This run uses the IHP SG13G2 PDK with a modified .lib file. The gates' delay, capacitance and power values were changed, so the results differ from those of the original IHP SG13G2. The other PDK files (.lef, .gds, wire RC) are unchanged.

[src/rtl/pwm_pkg.sv]
// Shared types and constants for the PWM capture block.
// Optional glitch filter is enabled by defining PWM_CAPTURE_FILTER_EN.
package pwm_pkg;

    localparam int DEFAULT_RESOLUTION = 10;

    typedef enum logic [1:0] {
        IDLE = 2'd0,
        HIGH = 2'd1,
        LOW  = 2'd2
    } pwm_cap_state_t;

    // Saturation value of a cnt_w-bit counter; reaching it means no edge arrived in time.
    function automatic int unsigned timeout_cycles(input int unsigned cnt_w);
        return (32'd1 << cnt_w) - 32'd1;
    endfunction

endpackage

[src/rtl/pwm_edge_sync.sv]
// Synchronizer, optional stability filter (PWM_CAPTURE_FILTER_EN) and edge detector.
// level is the clean input level; rise/fall are single-cycle pulses derived from it.
module pwm_edge_sync #(
    parameter int FILTER_LEN = 4
) (
    input  logic clk,
    input  logic rst,
    input  logic pwm_in,
    output logic level,
    output logic rise,
    output logic fall
);
    logic sync1_q;
    logic sync2_q;
    logic prev_q;
    logic level_w;

    if (FILTER_LEN < 1) begin : g_bad_filter_len
        $error("pwm_edge_sync: FILTER_LEN must be at least 1");
    end

    // NOTE: sequential state uses non-blocking assignments so every flop samples pre-edge values.
    always_ff @(posedge clk or posedge rst) begin
        if (rst) begin
            sync1_q <= 1'b0;
            sync2_q <= 1'b0;
        end else begin
            sync1_q <= pwm_in;
            sync2_q <= sync1_q;
        end
    end

`ifdef PWM_CAPTURE_FILTER_EN
    localparam int FW = $clog2(FILTER_LEN + 1);

    logic [FW-1:0] stable_q;
    logic          filt_q;

    // Follow the synchronized level only after it has differed for FILTER_LEN samples.
    always_ff @(posedge clk or posedge rst) begin
        if (rst) begin
            stable_q <= '0;
            filt_q   <= 1'b0;
        end else if (sync2_q == filt_q) begin
            stable_q <= '0;
        end else if (stable_q == FW'(FILTER_LEN - 1)) begin
            stable_q <= '0;
            filt_q   <= sync2_q;
        end else begin
            stable_q <= stable_q + 1'b1;
        end
    end

    assign level_w = filt_q;
`else
    assign level_w = sync2_q;
`endif

    always_ff @(posedge clk or posedge rst) begin
        if (rst) begin
            prev_q <= 1'b0;
        end else begin
            prev_q <= level_w;
        end
    end

    assign level = level_w;
    assign rise  = level_w & ~prev_q;
    assign fall  = ~level_w & prev_q;

endmodule

[src/rtl/pwm_capture.sv]
// PWM capture: measures high time and period of an asynchronous PWM input in clk cycles.
// Define PWM_CAPTURE_FILTER_EN to insert the glitch filter ahead of edge detection.
module pwm_capture
    import pwm_pkg::*;
#(
    parameter int RESOLUTION = DEFAULT_RESOLUTION,
    parameter int CNT_W      = RESOLUTION + 2,
    parameter int FILTER_LEN = 4
) (
    input  logic             clk,
    input  logic             rst,
    input  logic             pwm_in,
    output logic [CNT_W-1:0] duty_count,
    output logic [CNT_W-1:0] period_count,
    output logic             meas_valid,
    output logic             no_signal,
    output logic             stuck_level
);
    localparam logic [CNT_W-1:0] CNT_MAX = CNT_W'(timeout_cycles(CNT_W));

    pwm_cap_state_t   state_q, state_d;
    logic [CNT_W-1:0] cnt_q, cnt_d;
    logic [CNT_W-1:0] duty_tmp_q, duty_tmp_d;
    logic [CNT_W-1:0] duty_q, duty_d;
    logic [CNT_W-1:0] period_q, period_d;
    logic             valid_q, valid_d;
    logic             no_sig_q, no_sig_d;
    logic             stuck_q, stuck_d;

    logic level;
    logic rise;
    logic fall;
    logic timeout;
    logic close_meas;

    pwm_edge_sync #(
        .FILTER_LEN(FILTER_LEN)
    ) u_edge_sync (
        .clk   (clk),
        .rst   (rst),
        .pwm_in(pwm_in),
        .level (level),
        .rise  (rise),
        .fall  (fall)
    );

    // Once flagged, an idle saturated counter must not re-trigger and overwrite stuck_level.
    assign timeout    = (cnt_q == CNT_MAX) && ((state_q != IDLE) || !no_sig_q);
    assign close_meas = rise && (state_q != IDLE);

    always_ff @(posedge clk or posedge rst) begin
        if (rst) begin
            state_q <= IDLE;
        end else begin
            state_q <= state_d;
        end
    end

    // NOTE: every combinational output gets a default first so no path infers a latch.
    always_comb begin
        state_d = state_q;
        if (timeout) begin
            state_d = IDLE;
        end else begin
            unique case (state_q)
                IDLE:    if (rise) state_d = HIGH;
                HIGH:    if (fall) state_d = LOW;
                LOW:     if (rise) state_d = HIGH;
                default: state_d = IDLE;
            endcase
        end
    end

    always_comb begin
        cnt_d      = rise ? '0 : ((cnt_q == CNT_MAX) ? cnt_q : cnt_q + 1'b1);
        duty_tmp_d = duty_tmp_q;
        duty_d     = duty_q;
        period_d   = period_q;
        valid_d    = 1'b0;
        no_sig_d   = no_sig_q;
        stuck_d    = stuck_q;
        if (timeout) begin
            no_sig_d = 1'b1;
            stuck_d  = level;
            duty_d   = '0;
            period_d = '0;
        end else begin
            if ((state_q == HIGH) && fall) begin
                duty_tmp_d = cnt_q + 1'b1;
            end
            // A rise while HIGH means a missed fall; it still closes the period.
            if (close_meas) begin
                duty_d   = duty_tmp_q;
                period_d = cnt_q + 1'b1;
                valid_d  = 1'b1;
                no_sig_d = 1'b0;
            end
        end
    end

    always_ff @(posedge clk or posedge rst) begin
        if (rst) begin
            cnt_q      <= '0;
            duty_tmp_q <= '0;
            duty_q     <= '0;
            period_q   <= '0;
            valid_q    <= 1'b0;
            no_sig_q   <= 1'b0;
            stuck_q    <= 1'b0;
        end else begin
            cnt_q      <= cnt_d;
            duty_tmp_q <= duty_tmp_d;
            duty_q     <= duty_d;
            period_q   <= period_d;
            valid_q    <= valid_d;
            no_sig_q   <= no_sig_d;
            stuck_q    <= stuck_d;
        end
    end

    assign duty_count   = duty_q;
    assign period_count = period_q;
    assign meas_valid   = valid_q;
    assign no_signal    = no_sig_q;
    assign stuck_level  = stuck_q;

endmodule

[config.mk]
export PLATFORM = ihp-sg13g2
export DESIGN_NAME = pwm_capture
export DESIGN_NICKNAME = d
export VERILOG_FILES = /design/src/rtl/pwm_pkg.sv /design/src/rtl/pwm_edge_sync.sv /design/src/rtl/pwm_capture.sv
export SDC_FILE = /design/constraint.sdc
export NUM_CORES = 1
export LEC_CHECK = 0
export ABC_AREA = 1
export BUFFER_PORTS_ARGS = -buffer_cell sg13g2_buf_4
export CORE_UTILIZATION = 35
export DETAILED_ROUTE_END_ITERATION = 10
export GPL_TIMING_DRIVEN = 0
export LIB_FILES = /design/modified/sg13g2_stdcell_typ_1p20V_25C.lib
export SYNTH_ARGS = -nofsm -noshare
export SYNTH_HDL_FRONTEND = slang
export SYNTH_SLANG_ARGS = --single-unit
[constraint.sdc]
create_clock -name clk -period 3.2 [get_ports clk]
set_clock_uncertainty 0.2 [all_clocks]
set_input_delay 0.48 -clock clk [delete_from_list [all_inputs] [get_ports clk]]
set_output_delay 0.48 -clock clk [all_outputs]
set_load 0.02 [all_outputs]
[ihp-sg13g2_excerpts/config.mk]
# Excerpt of ihp-sg13g2/config.mk
# The design's config.mk overrides what is set with ?=.
export DONT_USE_CELLS += \
sg13g2_lgcp_1 \
sg13g2_sighold \
sg13g2_slgcp_1 \
sg13g2_dfrbp_2
export IO_PLACER_V ?= Metal2
export IO_PLACER_H ?= Metal3
export MIN_ROUTING_LAYER    ?= Metal2
export MAX_ROUTING_LAYER    ?= Metal5
[ihp-sg13g2_excerpts/tech.lef]
# Excerpt of ihp-sg13g2/lef/sg13g2_tech.lef
LAYER Metal1
  TYPE ROUTING ;
  DIRECTION HORIZONTAL ;
  PITCH 0.42 ;
  WIDTH 0.16 ;
END Metal1
LAYER Metal2
  TYPE ROUTING ;
  DIRECTION VERTICAL ;
  PITCH 0.48 ;
  WIDTH 0.20 ;
END Metal2
LAYER Metal3
  TYPE ROUTING ;
  DIRECTION HORIZONTAL ;
  PITCH 0.42 ;
  WIDTH 0.20 ;
END Metal3
LAYER Metal4
  TYPE ROUTING ;
  DIRECTION VERTICAL ;
  PITCH 0.48 ;
  WIDTH 0.20 ;
END Metal4
LAYER Metal5
  TYPE ROUTING ;
  DIRECTION HORIZONTAL ;
  PITCH 0.42 ;
  WIDTH 0.20 ;
END Metal5
# Excerpt of ihp-sg13g2/lef/sg13g2_stdcell.lef
SITE CoreSite
  CLASS CORE ;
  SIZE 0.48 BY 3.78 ;
END CoreSite
[ihp-sg13g2_excerpts/setRC.tcl]
# Excerpt of ihp-sg13g2/setRC.tcl
# kohm/um and pF/um, for estimates until the routed wires are extracted.
set_layer_rc -layer Metal2 -resistance 2.53519E-03 -capacitance 1.69121E-04
set_layer_rc -layer Metal3 -resistance 1.54329E-03 -capacitance 1.82832E-04
set_layer_rc -layer Metal4 -resistance 6.31424E-04 -capacitance 1.66454E-04
set_layer_rc -layer Metal5 -resistance 6.84051E-04 -capacitance 8.57431E-05
set_wire_rc -signal -resistance 2.07259E-03 -capacitance 1.73072E-04
set_wire_rc -clock -resistance 2.48603E-03 -capacitance 1.44812E-04
[ihp-sg13g2_excerpts/modified/cells.lib]
/* Modified .lib (not the original IHP SG13G2 values) */
/* An excerpt, not the whole library; the values are the modified ones that the flow read. It holds,
   for a selection of cell families, the type with the most total area after synthesis. It also
   covers part of the worst setup path after synthesis. Delay tables are given for some arcs of that
   path, cut to the rows and columns near its slews and loads. Where several tables fit an arc's
   edges, the slowest sets its delay; tables that set no delay on this path are left out. Further
   tables are examples, with their first few index points only. Everything else is left out. */
/* /design/modified/sg13g2_stdcell_typ_1p20V_25C.lib (modified) */
library (sg13g2_stdcell_typ_1p20V_25C) {
  delay_model : table_lookup;
  capacitive_load_unit (1,pf);
  leakage_power_unit : "1pW";
  time_unit : "1ns";
  voltage_unit : "1V";
  nom_voltage : 1.2;
  power_lut_template (POWER_7x7ds1) {
    variable_1 : input_transition_time;
    variable_2 : total_output_net_capacitance;
  }
  lu_table_template (TIMING_DELAY_7x7ds1) {
    variable_1 : input_net_transition;
    variable_2 : total_output_net_capacitance;
  }
  power_lut_template (passive_POWER_7x1ds1) {
    variable_1 : input_transition_time;
  }
  cell (sg13g2_a21oi_1) {
    area : 9.072;
    cell_leakage_power : 167.136;
    pin (Y) {
      direction : "output";
      function : "!((A1*A2)+B1)";
      timing () {
        related_pin : "B1";
        timing_sense : negative_unate;
        timing_type : combinational;
        when : "(A1 * !A2)";
        cell_rise (TIMING_DELAY_7x7ds1) {
          index_1 ("0.0186, 0.0966, 0.174");
          index_2 ("0.001, 0.0234");
          values ( \
            "0.0292062, 0.117402", \
            "0.047173, 0.140659", \
            "0.0581214, 0.162837" \
          );
        }
      }
      internal_power () {
        related_pin : "B1";
        rise_power (POWER_7x7ds1) {
          index_1 ("0.0186, 0.0966");
          index_2 ("0.001, 0.0234, 0.039");
          values ( \
            "0.00171973, 0.00206285, 0.0020312", \
            "0.00167415, 0.00187201, 0.00190884" \
          );
        }
      }
    }
    pin (A1) {
      direction : "input";
      capacitance : 0.00364684;
    }
    pin (A2) {
      direction : "input";
      capacitance : 0.00368988;
    }
    pin (B1) {
      direction : "input";
      capacitance : 0.00348273;
    }
  }
  cell (sg13g2_and2_1) {
    area : 9.072;
    cell_leakage_power : 233.937;
    pin (X) {
      direction : "output";
      function : "(A*B)";
      timing () {
        related_pin : "A";
        timing_sense : positive_unate;
        timing_type : combinational;
        cell_rise (TIMING_DELAY_7x7ds1) {
          index_1 ("0.0186, 0.0966");
          index_2 ("0.001, 0.0234");
          values ( \
            "0.0470712, 0.0959082", \
            "0.0699259, 0.119454" \
          );
        }
      }
    }
    pin (A) {
      direction : "input";
      capacitance : 0.0030765;
    }
    pin (B) {
      direction : "input";
      capacitance : 0.00306871;
    }
  }
  cell (sg13g2_buf_8) {
    area : 23.5872;
    cell_leakage_power : 658.056;
    pin (X) {
      direction : "output";
      function : "A";
      timing () {
        related_pin : "A";
        timing_sense : positive_unate;
        timing_type : combinational;
        cell_rise (TIMING_DELAY_7x7ds1) {
          index_1 ("0.0186, 0.0966");
          index_2 ("0.001, 0.1872");
          values ( \
            "0.0541943, 0.12485", \
            "0.0908681, 0.162664" \
          );
        }
      }
    }
    pin (A) {
      direction : "input";
      capacitance : 0.00702394;
    }
  }
  cell (sg13g2_dfrbpq_1) {
    area : 48.9888;
    cell_leakage_power : 495.201;
    pin (Q) {
      direction : "output";
      function : "IQ";
      timing () {
        related_pin : "CLK";
        timing_sense : non_unate;
        timing_type : rising_edge;
        cell_rise (TIMING_DELAY_7x7ds1) {
          index_1 ("0.0186, 0.0966, 0.174");
          index_2 ("0.001, 0.0234");
          values ( \
            "0.156312, 0.221556", \
            "0.193883, 0.259702", \
            "0.219552, 0.28525" \
          );
        }
      }
    }
    pin (CLK) {
      direction : "input";
      capacitance : 0.0034344;
      internal_power () {
        rise_power (passive_POWER_7x1ds1) {
          index_1 ("0.0186, 0.0966");
          values ( \
            "0.0114887, 0.0110869" \
          );
        }
      }
    }
    pin (D) {
      direction : "input";
      capacitance : 0.00176033;
    }
    pin (RESET_B) {
      direction : "input";
      capacitance : 0.00630746;
    }
    ff (IQ,IQN) {
      clear : "RESET_B'";
      clocked_on : "CLK";
      next_state : "D";
    }
  }
  cell (sg13g2_inv_1) {
    area : 5.4432;
    cell_leakage_power : 95.1348;
    pin (Y) {
      direction : "output";
      function : "!(A)";
      timing () {
        related_pin : "A";
        timing_sense : negative_unate;
        timing_type : combinational;
        cell_rise (TIMING_DELAY_7x7ds1) {
          index_1 ("0.0186, 0.0966");
          index_2 ("0.001, 0.0234");
          values ( \
            "0.0133671, 0.055183", \
            "0.0258917, 0.0827964" \
          );
        }
      }
      internal_power () {
        related_pin : "A";
        rise_power (POWER_7x7ds1) {
          index_1 ("0.0186, 0.0966");
          index_2 ("0.001, 0.0234");
          values ( \
            "0.0019587, 0.00251876", \
            "0.00195812, 0.002207" \
          );
        }
      }
    }
    pin (A) {
      direction : "input";
      capacitance : 0.00272408;
    }
  }
  cell (sg13g2_nand3_1) {
    area : 9.072;
    cell_leakage_power : 81.0819;
    pin (Y) {
      direction : "output";
      function : "!(A*B*C)";
      timing () {
        related_pin : "A";
        timing_sense : negative_unate;
        timing_type : combinational;
        cell_rise (TIMING_DELAY_7x7ds1) {
          index_1 ("0.0186, 0.0966");
          index_2 ("0.001, 0.0234");
          values ( \
            "0.0158835, 0.0554201", \
            "0.0305624, 0.0820682" \
          );
        }
      }
    }
    pin (A) {
      direction : "input";
      capacitance : 0.00233261;
    }
    pin (B) {
      direction : "input";
      capacitance : 0.00243769;
    }
    pin (C) {
      direction : "input";
      capacitance : 0.00241313;
    }
  }
  cell (sg13g2_nor2_1) {
    area : 7.2576;
    cell_leakage_power : 104.484;
    pin (Y) {
      direction : "output";
      function : "!(A+B)";
    }
    pin (A) {
      direction : "input";
      capacitance : 0.0026758;
    }
    pin (B) {
      direction : "input";
      capacitance : 0.00256877;
    }
  }
  cell (sg13g2_nor2_2) {
    area : 10.8864;
    pin (Y) {
      direction : "output";
      function : "!(A+B)";
      timing () {
        related_pin : "B";
        timing_sense : negative_unate;
        timing_type : combinational;
        cell_rise (TIMING_DELAY_7x7ds1) {
          index_1 ("0.0186, 0.0966, 0.174");
          index_2 ("0.001, 0.0234");
          values ( \
            "0.019879, 0.063563", \
            "0.0330143, 0.0852749", \
            "0.0397734, 0.103432" \
          );
        }
      }
    }
    pin (A) {
      direction : "input";
      capacitance : 0.00510692;
    }
    pin (B) {
      direction : "input";
      capacitance : 0.0049318;
    }
  }
  cell (sg13g2_o21ai_1) {
    area : 9.072;
    cell_leakage_power : 214.022;
    pin (Y) {
      direction : "output";
      function : "!((A1+A2)*B1)";
      timing () {
        related_pin : "A1";
        timing_sense : negative_unate;
        timing_type : combinational;
        cell_rise (TIMING_DELAY_7x7ds1) {
          index_1 ("0.0186, 0.0966");
          index_2 ("0.001, 0.0234");
          values ( \
            "0.0574837, 0.192319", \
            "0.0819995, 0.220188" \
          );
        }
      }
    }
    pin (A1) {
      direction : "input";
      capacitance : 0.00360756;
    }
    pin (A2) {
      direction : "input";
      capacitance : 0.00357444;
    }
    pin (B1) {
      direction : "input";
      capacitance : 0.0034343;
    }
  }
  cell (sg13g2_xnor2_1) {
    area : 14.5152;
    cell_leakage_power : 190.872;
    pin (Y) {
      direction : "output";
      function : "!(A^B)";
      timing () {
        related_pin : "A";
        timing_sense : non_unate;
        timing_type : combinational;
        cell_rise (TIMING_DELAY_7x7ds1) {
          index_1 ("0.0186, 0.0966");
          index_2 ("0.001, 0.0234, 0.039");
          values ( \
            "0.0391652, 0.134219, 0.19897", \
            "0.0589952, 0.15738, 0.222393" \
          );
        }
      }
    }
    pin (A) {
      direction : "input";
      capacitance : 0.00584666;
    }
    pin (B) {
      direction : "input";
      capacitance : 0.00529184;
    }
  }
}
(results with the modified .lib)
# ---- The excerpt's cells in the synthesized netlist
# cell_type count total_area_um2
set synth_cell_usage {}
lappend synth_cell_usage {dfrbpq_1 56 2743.4}
lappend synth_cell_usage {a21oi_1 33 299.4}
lappend synth_cell_usage {inv_1 47 255.8}
lappend synth_cell_usage {nor2_1 32 232.2}
lappend synth_cell_usage {nand3_1 16 145.2}
lappend synth_cell_usage {buf_8 6 141.5}
lappend synth_cell_usage {o21ai_1 14 127.0}
lappend synth_cell_usage {xnor2_1 2 29.0}
lappend synth_cell_usage {nor2_2 2 21.8}
lappend synth_cell_usage {and2_1 1 9.1}
lappend synth_cell_usage {{types not in the excerpt (12)} 39 370.1}
lappend synth_cell_usage {{all cells} 248 4374.5}

# ---- Worst setup path after synthesis, arc by arc
# No wires, ideal clock.
dict set report synth_path_start {
  path_kind {flip-flop to flip-flop}
  launch_clk_at_ns 0.0000
}
# cell_type pins edges input_transition_ns fanout output_load_pF cell_delay_ns t_out_ns
set synth_path_arcs {}
lappend synth_path_arcs {dfrbpq_1 {CLK to Q} {rise to rise} 0.0000 6 0.0202 0.2030 0.2030}
lappend synth_path_arcs {nand3_1 {A to Y} {rise to fall} 0.0907 3 0.0096 0.0766 0.2797}
lappend synth_path_arcs {nor3_2 {C to Y} {fall to rise} 0.0687 4 0.0107 0.0678 0.3475}
lappend synth_path_arcs {nand4_1 {A to Y} {rise to fall} 0.0698 3 0.0119 0.1013 0.4488}
lappend synth_path_arcs {nor2_2 {B to Y} {fall to rise} 0.1042 3 0.0099 0.0548 0.5036}
lappend synth_path_arcs {nand2_2 {A to Y} {rise to fall} 0.0462 2 0.0071 0.0307 0.5343}
lappend synth_path_arcs {nor2_2 {B to Y} {fall to rise} 0.0239 3 0.0099 0.0383 0.5726}
lappend synth_path_arcs {nand2_2 {A to Y} {rise to fall} 0.0378 5 0.0130 0.0377 0.6102}
lappend synth_path_arcs {nand3_1 {A to Y} {fall to rise} 0.0332 1 0.0071 0.0301 0.6403}
lappend synth_path_arcs {buf_8 {A to X} {rise to rise} 0.0300 7 0.0267 0.0693 0.7096}
lappend synth_path_arcs {buf_8 {A to X} {rise to rise} 0.0264 10 0.0283 0.0682 0.7779}
lappend synth_path_arcs {nor2_1 {B to Y} {rise to fall} 0.0270 1 0.0034 0.0192 0.7971}
lappend synth_path_arcs {a21oi_1 {B1 to Y} {fall to rise} 0.0184 1 0.0018 0.0321 0.8292}
dict set report synth_path_end {
  arrival_time_ns 0.8292
  required_time_ns 2.8817
  setup_slack_ns 2.0525
}

(results with the modified .lib)
==> results.md <==
* FF+latch count, synth at 56
* Routed wl Metal4 at about 68 um
* Mean Syn Cell Area at between 15 and 20 sq um
* Worst setup margin at 1.69 ns
* Clock transition at the registers of the reported paths at roughly 0.05 ns
* Post-route ant nets at 0
* RSZ-0062 raised after global routing: no
* Hold Path Stages at 0
* Worst R2R Path Depth at 11
* Share of cells above drive strength 1 at 17.8%
* Mapped Cells at 248
* # IOs at 30
* Dominant cells by area after synthesis: dfrbpq_1 63%, a21oi_1 6.8%, inv_1 5.8%
* Pre-antenna DRT Iters at 4
* Chip height at approximately 150 um
* Worst Path Required at roughly 3.1 ns
* Sinks on Clock Net at 56
* Skew-Pair Late Insertion Delay at 0.23 ns
* Area fraction of the dominant cell type after synthesis at a little over three fifths
* Hold EP: u_edge_sync.level
* Setup Total Neg Slack at 0 ns
* Ant diodes at 0
* Fmax at about 660 MHz
* RR Endpoint: period_count[3]
* # Post-CTS Setup Buffers at 0
* Worst reg2reg path startpoint: cnt_q[0]
* Syn Std Cell Area at approximately 4400 sq um
* Largest area contributor in the netlist: dfrbpq_1
* Worst rel slew slack at just under 90%
* Count leader, synth: dfrbpq_1
* MaxCap Viol Count at 0
* R2r setup slk at 1.69 ns
* TAP cells at 0
* Total GRT Usage at 4.50%
* RePlAce Congestion at approximately 0.47
* Register area at 2740 sq um
* Primary FF master, synth: dfrbpq_1
* Leak at between 0.4 and 0.5 uW
* Post-route DRC at 0
* Multi-input logic area at approximately 1200 sq um
* Cell Rows at 29
* Vias/cell at ~5.5
* Synth top cells by count: 56 x dfrbpq_1, 47 x inv_1, 33 x a21oi_1
* Max-fanout violation count at 0
* Pre-CTS worst setup slack at about 1.6 ns
* Wire length on Metal2 at between 3000 and 4000 um
* CTS resizes at 0
* Initial antenna violation count at 0
* Crit path kind: flop to flop
* DR WL Metal3 at slightly above 3000 um
* Peak supply drop at 7.07 mV
* NumNets Final at between 300 and 400
* IO Port Bufs at 29
* Layout overhead on the synthesized area at 15.6%
* Final Cycle Share at a little under half
* Hold Buf Count CTS at 0
* Global route overflow at 0
* Number of CTS-inserted buffers at 9
* Vias at between 1500 and 2000
* HP Class: flop to flop
* Initial Utilization at between 30% and 40%
* Power per standard cell area at 438 nW/um^2
* Core area at about 12000 sq um
* Drt initial violations at 44
* Routed WL at roughly 6500 um
* Slew Limit Fails at 0
* Arr. time, crit path at between 1 and 1.5 ns
* Final setup vio count at 0
* Final hold violation count at 1
* Minimum clock period at between 1.5 and 2 ns
* Violated checks: hold timing
* Final HPWL DP at approximately 5200 um
* HP Start: u_edge_sync.sync1_q
* Die width at 147 um
* Largest net degree at the start of global routing at 9
* First-pass GRT wire length at around 11000 um
* CP Launch Type: flop
* Status: finished, violations left
* Max H-tree Level at 3
* Clk buf depth at 2
* Crit. End Element: flop
* Mapped Nets at 251
* Fillcell total at between 700 and 800
* CTS tree: done
* Vias in the first global route at about 1800
* Sequential area share after synthesis at a little over three fifths
* Least-Margin Pin Slew at roughly 0.26 ns
* Hold slack at -0.000297 ns
* Die area at 21500 sq um
* Yosys warnings at 1
* Synth unique cells at 22
* WL per Instance at about 21 um
* Crit Path Max Fanout at 8
* Root Buffer: buf_4
-- critical path, cell delays in order (launching register included) --
cell      delay (ns)
dfrbpq_1        0.25
nand3_1         0.09
nor3_2          0.08
nand4_1         0.12
nor3_2          0.07
nand4_1         0.07
buf_4           0.10
nand2_2         0.06
buf_8           0.09
buf_1           0.17
nor2_1          0.04
a21oi_1         0.05
-- report_power, final --
| part | total, uW | internal (uW) | switching [uW] |
|---|---|---|---|
| clock | 300 | 148 | 152 |
| combinational | 544 | 295 | 249 |
| sequential | 1370 | 1300 | 66.3 |
-- registers in the layout, summed over array words and instances, names as in the netlist --
register,count
cnt_q,12
duty_count,12
duty_tmp_q,12
period_count,12
state_q,2
meas_valid,1
no_signal,1
stuck_level,1
u_edge_sync.level,1
u_edge_sync.prev_q,1
u_edge_sync.sync1_q,1
-- layout make-up --
cell class,count,share of cell area (%)
flip-flops and latches,56,54.3
clock buffers,9,2.58
inverters,47,5.06
multi-input cells,134,23.5
repair buffers,47,10.9
plain buffers,11,3.73
-- kinds of logic after synthesis --
logic type	synth area share, %
simple gates	15.8
buf+inv	10.2
flops	62.7
compound gates	10.0
xor+xnor	1.33
-- worst max path at each step --
stage	from	to	slack (ns)	depth (start not counted)
floorplan	rst	cnt_q[0]	1.53	1
global placement	rst	duty_count[2]	1.25	2
detailed placement	rst	cnt_q[0]	1.59	5
CTS	cnt_q[0]	period_count[4]	1.65	11
global route	cnt_q[0]	period_count[0]	1.51	11
finish	cnt_q[0]	period_count[3]	1.69	11
-- routing by layer --
layer,GRT usage (%),part of all wire (%),vias up
Metal5,0,0,-
Metal4,0,1.0,0
Metal3,7.28,47,14
Metal2,11.2,52,711
Metal1,-,-,933
-- through the flow --
step                hold slack, ns  instance area [sq um]  instances  util (%)  power [uW]
floorplan                  -0.0153                   4370        248         -        1660
global placement           -0.0141                   4800        277      39.3        1920
finish                   -0.000297                   5060        304      41.4        2210
CTS                       0.000261                   5060        304      41.4        2240
detailed placement         -0.0147                   4930        295      40.4        1940
global route                0.0108                   5060        304      41.4        2330
-- layout by cell type (no fill, tap or decap) --
master     n
a21o_1     1
a21oi_1   33
and2_1     1
buf_1     20
buf_2      2
buf_4     39
buf_8      6
dfrbpq_1  56
inv_1     47
nand2_1   15
nand2_2    3
nand2b_1   2
nand3_1   16
nand3b_1   1
nand4_1    2
nor2_1    32
nor2_2     2
nor2b_1    6
nor3_2     2
o21ai_1   14
xnor2_1    2
xor2_1     2
(Power assumes the default switching activity.)
